## config.mk

```make
export PLATFORM = ihp-sg13g2
export DESIGN_NAME = usb_tx_controller
export DESIGN_NICKNAME = d
export VERILOG_FILES = /design/src/rtl/usb_tx_pkg.sv /design/src/rtl/usb_crc16.sv /design/src/rtl/usb_tx_controller.sv
export SDC_FILE = /design/constraint.sdc
export NUM_CORES = 1
export LEC_CHECK = 0
export BUFFER_PORTS_ARGS = -buffer_cell sg13g2_buf_2
export CORE_MARGIN = 22
export CORE_UTILIZATION = 30
export DETAILED_ROUTE_END_ITERATION = 10
export HOLD_SLACK_MARGIN = 0.05
export PLACE_DENSITY = 0.57
export SLEW_MARGIN = 20
export SYNTH_ARGS = -nofsm -noshare
export SYNTH_HDL_FRONTEND = slang
export SYNTH_HIERARCHICAL = 1
export SYNTH_SLANG_ARGS = --single-unit
```

## constraint.sdc

```tcl
create_clock -name clk -period 1.7 [get_ports clk]
set_input_delay 0 -clock clk [delete_from_list [all_inputs] [get_ports clk]]
set_output_delay 0 -clock clk [all_outputs]
set_load 0.01 [all_outputs]
```

## src/rtl/usb_tx_pkg.sv

```systemverilog
// Shared types and constants for the USB full-speed transmit sequencer.
package usb_tx_pkg;

    typedef enum logic [2:0] {
        ST_IDLE,
        ST_SYNC,
        ST_PID,
        ST_DATA,
        ST_CRC,
        ST_EOP
    } tx_state_t;

    localparam logic [7:0]  SYNC_BYTE  = 8'h80;
    localparam logic [15:0] CRC16_POLY = 16'h8005;
    localparam logic [15:0] CRC16_INIT = 16'hFFFF;
    localparam int          STUFF_RUN  = 6;
    localparam int          EOP_BITS   = 2;

    localparam logic [3:0] PID_ACK   = 4'h2;
    localparam logic [3:0] PID_NAK   = 4'hA;
    localparam logic [3:0] PID_DATA0 = 4'h3;
    localparam logic [3:0] PID_DATA1 = 4'hB;

    // The line shifter is LSB-first; reversing lets the CRC go out MSB-first.
    function automatic logic [15:0] bit_reverse16(input logic [15:0] v);
        logic [15:0] r;
        for (int i = 0; i < 16; i++) begin
            r[i] = v[15-i];
        end
        return r;
    endfunction

endpackage

```

## src/rtl/usb_crc16.sv

```systemverilog
// Serial CRC16 (x^16+x^15+x^2+1), one data bit per enabled cycle.
module usb_crc16 (
    input  logic        clk,
    input  logic        n_rst,
    input  logic        clr,
    input  logic        en,
    input  logic        din,
    output logic [15:0] crc
);
    import usb_tx_pkg::*;

    logic fb;

    assign fb = din ^ crc[15];

    always_ff @(posedge clk or negedge n_rst) begin
        if (!n_rst) begin
            crc <= CRC16_INIT;
        end else if (clr) begin
            crc <= CRC16_INIT;
        end else if (en) begin
            crc <= {crc[14:0], 1'b0} ^ (fb ? CRC16_POLY : 16'h0000);
        end
    end

endmodule

```

## src/rtl/usb_tx_controller.sv

```systemverilog
// USB full-speed packet sequencer: SYNC, PID, payload, CRC16, bit stuffing and EOP,
// one raw bit per bit period to the NRZI encoder.
//
// state | meaning
// IDLE  | waiting for tx_start
// SYNC  | sending 0x80 LSB first
// PID   | sending {~pid, pid} LSB first
// DATA  | sending payload bytes from the FIFO
// CRC   | sending inverted CRC16, MSB first
// EOP   | SE0 for EOP_BITS periods, then tx_done
module usb_tx_controller #(
    parameter int CLKS_PER_BIT = 4
) (
    input  logic       clk,
    input  logic       n_rst,
    input  logic       tx_start,
    input  logic [3:0] tx_pid,
    input  logic       tx_has_data,
    input  logic [7:0] tx_byte,
    input  logic       tx_valid,
    input  logic       tx_last,
    output logic       tx_pop,
    output logic       enc_data,
    output logic       enc_ready,
    output logic       enc_eop,
    output logic       tx_busy,
    output logic       tx_done,
    output logic       tx_err
);
    import usb_tx_pkg::*;

    localparam int TW = (CLKS_PER_BIT > 1) ? $clog2(CLKS_PER_BIT) : 1;
    localparam logic [TW-1:0] TICK_LAST = TW'(CLKS_PER_BIT - 1);

    tx_state_t     state;
    logic [TW-1:0] tick_cnt;
    logic [3:0]    bit_cnt;
    logic [15:0]   shifter;
    logic [2:0]    ones_cnt;
    logic [3:0]    pid_q;
    logic          has_data_q;
    logic          last_q;

    logic        start_ok, period_end, field_done, stuff_now, load_byte;
    logic        emit, tx_bit, crc_en, crc_din;
    logic [7:0]  pid_byte;
    logic [15:0] crc, crc_tx;

    assign start_ok   = (state == ST_IDLE) && tx_start && !tx_done;
    assign period_end = (state != ST_IDLE) && (tick_cnt == '0);
    assign field_done = (bit_cnt == 4'd0);
    assign stuff_now  = period_end && (state != ST_EOP) && (ones_cnt == 3'(STUFF_RUN));
    assign load_byte  = period_end && !stuff_now && field_done &&
                        ((state == ST_PID && has_data_q) || (state == ST_DATA && !last_q));
    assign pid_byte   = {~pid_q, pid_q};
    assign crc_tx     = bit_reverse16(~crc);
    assign crc_en     = period_end && !stuff_now &&
                        ((state == ST_DATA && !field_done) || (load_byte && tx_valid));
    assign crc_din    = load_byte ? tx_byte[0] : shifter[0];

    usb_crc16 u_crc (
        .clk   (clk),
        .n_rst (n_rst),
        .clr   (start_ok),
        .en    (crc_en),
        .din   (crc_din),
        .crc   (crc)
    );

    // Bit launched at the start of the next period (first bit of a field comes straight from its source).
    always_comb begin
        emit   = 1'b0;
        tx_bit = 1'b0;
        if (start_ok) begin
            emit   = 1'b1;
            tx_bit = SYNC_BYTE[0];
        end else if (period_end && state != ST_EOP) begin
            if (stuff_now) begin
                emit = 1'b1;
            end else if (!field_done) begin
                emit   = 1'b1;
                tx_bit = shifter[0];
            end else if (load_byte) begin
                emit   = tx_valid;
                tx_bit = tx_byte[0];
            end else if (state == ST_SYNC) begin
                emit   = 1'b1;
                tx_bit = pid_byte[0];
            end else if (state == ST_DATA) begin
                emit   = 1'b1;
                tx_bit = crc_tx[0];
            end
        end
    end

    always_ff @(posedge clk or negedge n_rst) begin
        if (!n_rst) begin
            state      <= ST_IDLE;
            tick_cnt   <= '0;
            bit_cnt    <= '0;
            shifter    <= '0;
            ones_cnt   <= '0;
            pid_q      <= '0;
            has_data_q <= 1'b0;
            last_q     <= 1'b0;
            tx_pop     <= 1'b0;
            enc_data   <= 1'b0;
            enc_ready  <= 1'b0;
            enc_eop    <= 1'b0;
            tx_busy    <= 1'b0;
            tx_done    <= 1'b0;
            tx_err     <= 1'b0;
        end else begin
            enc_ready <= emit;
            tx_pop    <= 1'b0;
            tx_err    <= 1'b0;
            tx_done   <= 1'b0;
            if (emit) begin
                enc_data <= tx_bit;
                ones_cnt <= tx_bit ? ones_cnt + 3'd1 : 3'd0;
            end
            if (state != ST_IDLE) begin
                tick_cnt <= period_end ? TICK_LAST : tick_cnt - TW'(1);
            end

            if (start_ok) begin
                state      <= ST_SYNC;
                pid_q      <= tx_pid;
                has_data_q <= tx_has_data;
                tick_cnt   <= TICK_LAST;
                tx_busy    <= 1'b1;
                shifter    <= {9'd0, SYNC_BYTE[7:1]};
                bit_cnt    <= 4'd7;
                ones_cnt   <= {2'b00, SYNC_BYTE[0]};
            end else if (period_end && state == ST_EOP) begin
                if (field_done) begin
                    state   <= ST_IDLE;
                    enc_eop <= 1'b0;
                    tx_done <= 1'b1;
                    tx_busy <= 1'b0;
                end else begin
                    bit_cnt <= bit_cnt - 4'd1;
                end
            end else if (period_end && !stuff_now) begin
                if (!field_done) begin
                    shifter <= shifter >> 1;
                    bit_cnt <= bit_cnt - 4'd1;
                end else if (load_byte && tx_valid) begin
                    state   <= ST_DATA;
                    shifter <= {9'd0, tx_byte[7:1]};
                    bit_cnt <= 4'd7;
                    last_q  <= tx_last;
                    tx_pop  <= 1'b1;
                end else if (state == ST_SYNC) begin
                    state   <= ST_PID;
                    shifter <= {9'd0, pid_byte[7:1]};
                    bit_cnt <= 4'd7;
                end else if (state == ST_DATA && last_q) begin
                    state   <= ST_CRC;
                    shifter <= {1'b0, crc_tx[15:1]};
                    bit_cnt <= 4'd15;
                end else begin
                    // Handshake end, CRC end, or a load that found the FIFO empty.
                    tx_err  <= load_byte;
                    state   <= ST_EOP;
                    enc_eop <= 1'b1;
                    bit_cnt <= 4'(EOP_BITS - 1);
                end
            end
        end
    end

endmodule

```

After elaboration in Yosys (flattened, before gate mapping)
Cells that the tools add are included.

Add/subtract/negate cells: 3. Equality and inequality tests: 16. Muxes and demuxes: 71. Bitwise gates (word level): 6. Reductions and logical operators: 39.

Operators by type and width (count): $mux W16 (10); $mux W1 (40); $mux W4 (8); $mux W3 (10); $not A16 Y16 (1); $xor A16 B16 Y16 (1); $logic_and A1 B1 Y1 (15); $reduce_bool A2 Y1 (7); $ne A3 B3 Y1 const B (4); $ne A2 B2 Y1 const B (4); $reduce_and A7 Y1 (1); $eq A3 B2 Y1 const B (2); $eq A3 B3 Y1 const B (2); $mux W2 (3); $reduce_and A3 Y1 (2); $reduce_bool A3 Y1 (2); $ne A5 B2 Y1 const B (1); $reduce_and A5 Y1 (1); $logic_not A1 Y1 (4); $logic_not A4 Y1 (1); $ne A2 B1 Y1 const B (2); $not A4 Y4 (1); $reduce_and A2 Y1 (2); $sub A4 B1 Y4 const B (1); other kinds (8) (10).

Register bits after elaboration: 57. Input port bits: 18. Output and inout bits: 7. Word-level logic and storage cells: 151.

Depth between registers and ports, before layout
Gate-level depths: netlist of run 1.

Depth in word-level cells: 16. Depth in mapped cells: 9. Depth with buffers taken out: 7.

By module
Netlist of run 1, hierarchy kept.

Modules (own cells, without submodules): usb_tx_controller (instances 1, cells each 244, area an instance 4004.2 um2); usb_crc16 (instances 1, cells each 88, area an instance 1398.9 um2).

Worst setup path after synthesis of run 1
Ideal clock, no wire load.

Kind: register to register. Start point: register state[1]. End point: register u_crc.crc[0]. Setup time: 0.120 ns. Arrival time: 1.334 ns. Required time: 1.580 ns. Path slack: 0.246 ns. Stages on the path, launching flop included: 9. Clock period less this slack: 1.454 ns. Path through: dfrbpq_1 > nor2b_2 > and3_2 > nand4_1 > buf_1 > o21ai_1 > buf_8 > mux2_1 > nor2_1.

RTL lines: from (decl) (RTL line usb_tx_controller.sv:35) `tx_state_t state;`; from (signal assigned) (RTL line usb_tx_controller.sv:98) `state <= ST_IDLE;`; from (signal assigned) (RTL line usb_tx_controller.sv:127) `state <= ST_SYNC;`; from (signal assigned) (RTL line usb_tx_controller.sv:137) `state <= ST_IDLE;`; $reduce_bool A3 Y1 (RTL line usb_tx_controller.sv:50) `assign period_end = (state != ST_IDLE) && (tick_cnt == '0);`; $logic_and A1 B1 Y1 (RTL line usb_tx_controller.sv:50); $logic_and A1 B1 Y1 (2 in series) (RTL line usb_tx_controller.sv:52) `assign stuff_now = period_end && (state != ST_EOP) && (ones_cnt == 3'(STUFF_RUN));`; $logic_not A1 Y1 (RTL line usb_tx_controller.sv:53, usb_tx_controller.sv:57); $logic_and A1 B1 Y1 (RTL line usb_tx_controller.sv:53, usb_tx_controller.sv:57); $logic_and A1 B1 Y1 (2 in series) (RTL line usb_tx_controller.sv:53) `assign load_byte = period_end && !stuff_now && field_done &&`; $logic_and A1 B1 Y1 (RTL line usb_tx_controller.sv:58) `((state == ST_DATA && !field_done) || (load_byte && tx_valid));`; $logic_or A1 B1 Y1 (RTL line usb_tx_controller.sv:58); $logic_and A1 B1 Y1 (*) (RTL line usb_tx_controller.sv:57) `assign crc_en = period_end && !stuff_now &&`; net crc_en (RTL line usb_tx_controller.sv:45) `logic emit, tx_bit, crc_en, crc_din;`; $reduce_bool A2 Y1 (no line) (*); to (signal assigned) (RTL line usb_crc16.sv:22) `crc <= {crc[14:0], 1'b0} ^ (fb ? CRC16_POLY : 16'h0000);`; to (decl) (RTL line usb_crc16.sv:8) `output logic [15:0] crc`.

Mark *: on every way through the listed nets, which the timed path passes. The rest lies on a longest branch. The select of a mux whose other input is x is not followed. A chain may end at the register's enable or synchronous reset.

Worst setup path in the final report of run 1
Start point: register state[2]. End point: register shifter[2].

Word-level cells in the longest chain between the ends: 14.

Ends and longest elaborated chain: $reduce_bool A3 Y1 (RTL line usb_tx_controller.sv:50); $logic_and A1 B1 Y1 (RTL line usb_tx_controller.sv:50); $logic_and A1 B1 Y1 (2 in series) (RTL line usb_tx_controller.sv:52); $logic_not A1 Y1 (RTL line usb_tx_controller.sv:53, usb_tx_controller.sv:144); $logic_and A1 B1 Y1 (RTL line usb_tx_controller.sv:53, usb_tx_controller.sv:144); $logic_and A1 B1 Y1 (2 in series) (RTL line usb_tx_controller.sv:53); $logic_and A1 B1 Y1 (RTL line usb_tx_controller.sv:148) `end else if (load_byte && tx_valid) begin`; $mux W16 (RTL line usb_tx_controller.sv:148); $mux W16 (RTL line usb_tx_controller.sv:145) `if (!field_done) begin`; $mux W16 (RTL line usb_tx_controller.sv:144) `end else if (period_end && !stuff_now) begin`; $mux W16 (RTL line usb_tx_controller.sv:135) `end else if (period_end && state == ST_EOP) begin`; $mux W16 (RTL line usb_tx_controller.sv:126) `if (start_ok) begin`; to (signal assigned) (RTL line usb_tx_controller.sv:132) `shifter <= {9'd0, SYNC_BYTE[7:1]};`; to (signal assigned) (RTL line usb_tx_controller.sv:146) `shifter <= shifter >> 1;`; to (signal assigned) (RTL line usb_tx_controller.sv:150) `shifter <= {9'd0, tx_byte[7:1]};`; to (decl) (RTL line usb_tx_controller.sv:38) `logic [15:0] shifter;`.

Several ways; a longest one is shown, not always the timed one. The select of a mux whose other input is x is not followed.

==> metrics, run 1 <==
Mapped Cells ~330; Initial Util 30.5%; worst reg2reg startpoint state[2]; Post-Route WL 9970 um; share of the clock period used by the worst path 91.7%; # fillers 1187; Avg WL per Cell 24.9 um; Setup WS pre-CTS around 100 ps; reg2reg end shifter[2]; WL Metal3 4280 um; Bufs on Longest Clock Path 2; Sink Count 56; final instance area ~6100 um^2; GP Congestion 0.466; Worst Path Required 1830 ps; mean post-synth cell area 16.3 um^2; register area share after synthesis 50.8%; flops & latches, synth between 50 and 60; Tap Count 0; Worst slew margin around 86%; n_diodes 0; Slew @ Worst Pin 341 ps; die height 178 um; vias in the first global route 2481; Final Skew 8.71 ps; Final Power 4.31 mW; via/cell ratio approximately 6.3; worst path arrival time 1680 ps; Metal4 routed wirelength 407 um; critical path capture point shifter[2]; worst setup path class reg -> reg; CTS root buffer buf_4; # nets final 420; Skew-Pair Late Insertion Delay 240 ps; Vias 2503; P per Cell Area 711 nW/um^2; CP Capture Type flop; area of the multi-input gates 2310 um^2; Ys Warns 4; row count 35; Final Critical Period 1560 ps; Startpoint Class flop; largest net degree at the start of global routing 9; first-pass GRT wire length roughly 16000 um; Clock Pin Slew Worst Setup and Hold Paths 50 ps; Final HPWL DP approximately 7700 um; CTS tree built; Remaining DRCs 0; share of cells above drive strength 1 11.8%; Final setup viols 0; Leak 748 nW; initial antenna violation count 0; remaining antenna violation count 0; FF-to-FF path depth 7; fmax 641 MHz; IO Count 25; Final Hold Viols 0; register area 2740 um^2; Max Slew Vio Count 0; Total GRT Usage 4.41%; setup TNS 0 ps; placed inst area 5780 um^2; final hold slack 78.8 ps; Peak supply drop just over 9 mV; r2r setup slk 140 ps; status finished, final reports clean; Worst Setup SP state[2]; DRT iter0 DRCs roughly 140; core area 17700 um^2; Main synth FF type dfrbpq_1; Hold Path Class in -> reg; RSZ-0062 raised after global routing no; full die area 31800 um^2; max-cap violation count 0; Num CTS Buffers 9; total congestion overflow 0; WL Metal2 5260 um; crit-path max FO 8; worst setup margin 141 ps; top routing layer used Metal5; Pre-Repair DR Iteration Count 6; # port buffers 24; syn nets 350; area delta synth->final 12.2%; Synth Cell Area 5400 um^2; max-fanout violation count 0; Die X 178 um; H-Tree Depth 3; synth unique cells 29
## cell usage after synthesis (all sizes together) (6+ instances only)
master / number / area [um^2]
nand4: 6 / 65.3
nor3: 6 / 54.4
o21ai: 30 / 272
dfrbpq: 56 / 2740
a21oi: 29 / 263
nor2: 22 / 160
buf: 17 / 174
mux2: 23 / 417
inv: 32 / 174
nand2b: 23 / 209
or2: 6 / 54.4
nand2: 35 / 254
nand3: 15 / 136
## flip-flops by register name (all words and copies together), names as in the netlist
register	flops
state	3
has_data_q	1
tx_pop	1
pid_q	4
shifter	15
tx_err	1
last_q	1
enc_eop	1
bit_cnt	4
tx_busy	1
enc_data	1
enc_ready	1
tx_done	1
ones_cnt	3
u_crc/crc	16
tick_cnt	2
## power by group
group | switching, mW | total, mW | internal, mW
registers | 0.211 | 2.57 | 2.36
clock network | 0.274 | 0.470 | 0.196
logic | 0.657 | 1.28 | 0.618
## metrics by stage
stage | util, % | instances
3_5_place_dp | 32.6 | 381
2_1_floorplan | - | 332
6_report | 34.2 | 400
4_1_cts | 34.1 | 398
3_3_place_gp | 32.6 | 381
5_1_grt | 34.2 | 400
## final cells by class
cell class / count / share of cell area (%)
repair buffers: 76 / 11.6
inverters: 32 / 2.87
flip-flops and latches: 56 / 45.3
multi-input cells: 227 / 38.1
clock buffers: 9 / 2.16
## critical path: stages, from the launching register on
cell and delay (ps):
dfrbpq_1 260, or3_1 220, or2_1 220, and4_1 120, a221oi_1 130, buf_1 190
buf_1 150, mux2_1 170
## metal layers
layer / vias to the layer above / global-route usage (%)
Metal3: 76 / 6.74
Metal2: 1111 / 11.5
Metal5: - / 0
Metal1: 1314 / -
Metal4: 2 / 0
## logic make-up after synthesis
group                     share of synthesized area (%)
muxes                                              7.72
and+or+nand+nor                                    21.2
AOI/OAI and AO/OA                                  12.5
DFF                                                50.8
xor gates and xnor gates                           1.34
buffers and inverters                              6.45
## cell usage in the layout (no fill, tap or decap), types with 2 or more instances in the layout
cell	n
a22oi_1	5
nor3_1	6
nand2_1	35
nand4_1	6
inv_1	32
mux2_1	23
nand3_1	15
nor2_1	22
buf_4	10
o21ai_1	30
or2_1	6
and3_2	3
dfrbpq_1	56
xnor2_1	5
and4_1	5
dlygate4sd3_1	8
or3_1	2
nor4_1	2
buf_2	30
a221oi_1	4
nand2b_1	23
buf_1	36
a21oi_1	29
## worst min-delay path by stage
stage            endpoint  cells past startpoint  slack [ps]  startpoint
2_1_floorplan      tx_err                      1          60    tx_valid
3_3_place_gp     pid_q[3]                      3         170   tx_pid[3]
3_5_place_dp       tx_err                      2         170    tx_valid
4_1_cts        shifter[6]                      5          70  tx_byte[7]
5_1_grt        shifter[6]                      5          80  tx_byte[7]
6_report       shifter[6]                      5          80  tx_byte[7]
## what timing repair did
item / in CTS / in global routing
endpoints found under the setup margin: 0 / 21
hold buffers: 8 / 0
endpoints found under the hold margin: 12 / 0
resized for setup: 0 / 4
setup buffers: 0 / 2
(Power assumes the default switching activity.)
==> run 2, diff against run 1 <==
--- a/config.mk
+++ b/config.mk
@@ -11,7 +11,6 @@
 export DETAILED_ROUTE_END_ITERATION = 10
 export HOLD_SLACK_MARGIN = 0.05
 export PLACE_DENSITY = 0.57
-export SLEW_MARGIN = 20
 export SYNTH_ARGS = -nofsm -noshare
 export SYNTH_HDL_FRONTEND = slang
 export SYNTH_HIERARCHICAL = 1
==> constraint.sdc (replaced) <==
create_clock -name clk -period 1.7 [get_ports clk]
set_input_delay 0.17 -clock clk [delete_from_list [all_inputs] [get_ports clk]]
set_output_delay 0.17 -clock clk [all_outputs]
set_load 0.01 [all_outputs]
==> run 2 against run 1 <==
Cell area down 2.0%. Critical path type unchanged. Largest cell class unchanged. Via count decreased by 2.0%. Core utilization fell by 0.70 points. Critical endpoint is now u_crc/crc[3]. Largest power group unchanged. Highest routed layer is now Metal4. Global-route usage is essentially flat. Clock power decreased by 0.9%. Count of clock-buffer cells in the layout unchanged. First-iteration DRC count rose by 2.8%. Maximum frequency decreased by 0.83%.
==> metrics, run 2 (synthesis results as in run 1) <==
CP delay by family, top simple AND/OR/NAND/NOR gates (unchanged); fmax 636 MHz (was 641 MHz); Pre-Repair DR Iteration Count 4 (was 6); CP Capture Type flop (unchanged); Total GRT Usage 4.39% (was 4.41%); via/cell ratio 6.26 (about the same); Remaining DRCs 0 (unchanged); worst setup path class reg -> reg (unchanged); crit-path max FO 8 (unchanged); # fillers 1180 (was 1187); share of cells above drive strength 1 12.2% (was 11.8%); row count 35 (unchanged); Final Critical Period 1570 ps (was 1560 ps); Worst Setup SP state[0] (was state[2]); IO Count 25 (unchanged); vias in the first global route 2547 (was 2481); full die area 31800 um^2 (unchanged); Max Slew Vio Count 0 (unchanged); share of the clock period used by the worst path 92.5% (was 91.7%); final hold slack 98.3 ps (was 78.8 ps); worst-path cell chain nand2b_1 -> a21oi_1 -> nand4_1 -> buf_2 -> o21ai_1 -> buf_4 -> buf_1 -> nand2b_1 -> a21oi_1 (was or3_1 -> or2_1 -> and4_1 -> a221oi_1 -> buf_1 -> buf_1 -> mux2_1); worst path arrival time 1690 ps (was 1680 ps); Tap Count 0 (unchanged); critical path capture point u_crc/crc[3] (was shifter[2]); status finished, final reports clean (unchanged); Final setup viols 0 (unchanged); CTS tree built (unchanged); CTS root buffer buf_4 (unchanged); reg2reg end u_crc/crc[3] (was shifter[2]); CP max stage cell dfrbpq_1 (unchanged); core area 17700 um^2 (unchanged); Largest stage delay, worst path 250 ps (was 260 ps); Leak 756 nW (was 748 nW); n_diodes 0 (unchanged); Sink Count 56 (unchanged); first-pass GRT wire length 15800 um (was 16000 um); Startpoint Class flop (unchanged); Avg WL per Cell 25.2 um (was 24.9 um); worst reg2reg startpoint state[0] (was state[2]); Slew @ Worst Pin 351 ps (was 341 ps); Final Skew 5.70 ps (was 8.71 ps); r2r setup slk 130 ps (was 140 ps); Post-Route WL 9890 um (was 9970 um); FF-to-FF path depth 9 (was 7); most frequent cells in the layout dfrbpq_1 (56), nand2_1 (35), buf_1 (34), inv_1 (32) (was dfrbpq_1 (56), buf_1 (36), nand2_1 (35), inv_1 (32)); register area 2740 um^2 (unchanged); GP Congestion 0.464 (was 0.466); die height 178 um (unchanged); Core Util, Final 33.5% (was 34.2%); Initial Util 30.5% (unchanged); initial antenna violation count 0 (unchanged); remaining antenna violation count 0 (unchanged); commonest non-fill, non-tap cell in the layout dfrbpq_1 (unchanged); Final Hold Viols 0 (unchanged); Levels on crit path 9 (was 7); Hold Path Class in -> reg (unchanged); Die X 178 um (unchanged); # nets final 412 (was 420); max-cap violation count 0 (unchanged); crit path buf inv count 3 (was 2); largest register by flop count u_crc/crc (unchanged); P per Cell Area 723 nW/um^2 (was 711 nW/um^2); Worst slew margin 86.0% (was 86.4%); # port buffers 24 (unchanged); Vias 2454 (was 2503); area delta synth->final 9.91% (was 12.2%); Largest regs u_crc/crc x16, shifter x15 (unchanged); largest net degree at the start of global routing 9 (unchanged); Num CTS Buffers 9 (unchanged); Final HPWL DP 7600 um (was 7660 um); total congestion overflow 0 (unchanged); area of the multi-input gates 2310 um^2 (unchanged); Final Power 4.29 mW (was 4.31 mW); Clock Pin Slew Worst Setup and Hold Paths 50 ps (about the same); Skew-Pair Late Insertion Delay 240 ps (about the same); H-Tree Depth 3 (unchanged); max-fanout violation count 0 (unchanged); Peak supply drop 6.87 mV (was 9.09 mV); DRT iter0 DRCs 147 (was 143); Worst Path Required 1820 ps (was 1830 ps); Bufs on Longest Clock Path 2 (unchanged); max reg flops 16 (unchanged)
run 2: area by class of cell:
| cell class | instances | area share, % |
|---|---|---|
| Sequential cell | 56 | 46.2 |
| Multi-Input combinational cell | 227 | 38.9 |
| Timing Repair Buffer | 68 | 9.75 |
| Inverter | 32 | 2.93 |
| Clock buffer | 9 | 2.20 |
run 2: per-layer routing:
metal	global-route usage (%)	wire (um)	vias to the layer above
Metal1	-	-	1296
Metal2	11.2	5350	1102
Metal3	6.75	4150	56
Metal4	0.101	391	0
Metal5	0	0	-
run 2: worst min path at each step:
stage,cells past startpoint,slack (ps),startpoint,endpoint
finish,3,100,tx_pid[3],pid_q[3]
global placement,2,290,u_crc/crc[0],u_crc/crc[1]
global route,3,80,tx_pid[3],pid_q[3]
detailed placement,2,290,u_crc/crc[0],u_crc/crc[1]
CTS,2,60,tx_valid,tx_err
floorplan,1,230,tx_valid,tx_err
run 2: metrics by stage:
| step | setup WS [ps] | setup TNS, ps | std cells | cell area [um^2] |
|---|---|---|---|---|
| after detailed placement | 95.6 | 0 | 381 | 5770 |
| after global placement | 119 | 0 | 381 | 5770 |
| after CTS | 61.2 | 0 | 390 | 5900 |
| final | 128 | 0 | 392 | 5940 |
| after global routing | -5.60 | -5.60 | 392 | 5940 |
| after floorplan | 246 | 0 | 332 | 5400 |
run 2: worst reg2reg max path, stage by stage, from the launching register on:
cell	delay [ps]
dfrbpq_1	250
nand2b_1	160
a21oi_1	180
nand4_1	190
buf_2	130
o21ai_1	70
buf_4	160
buf_1	140
nand2b_1	100
a21oi_1	60
run 2: timing repair:
| item | in CTS | in global routing |
|---|---|---|
| hold endpoints to repair | 0 | 1 |
| hold buffers | 0 | 1 |
| setup buffers | 0 | 1 |
| setup endpoints to repair | 0 | 13 |
| resized for setup | 0 | 4 |
run 2: where the power goes:
group / internal [mW] / total, mW / switching (mW)
clock: 0.195 / 0.466 / 0.270
combinational: 0.598 / 1.26 / 0.663
sequential: 2.36 / 2.57 / 0.211
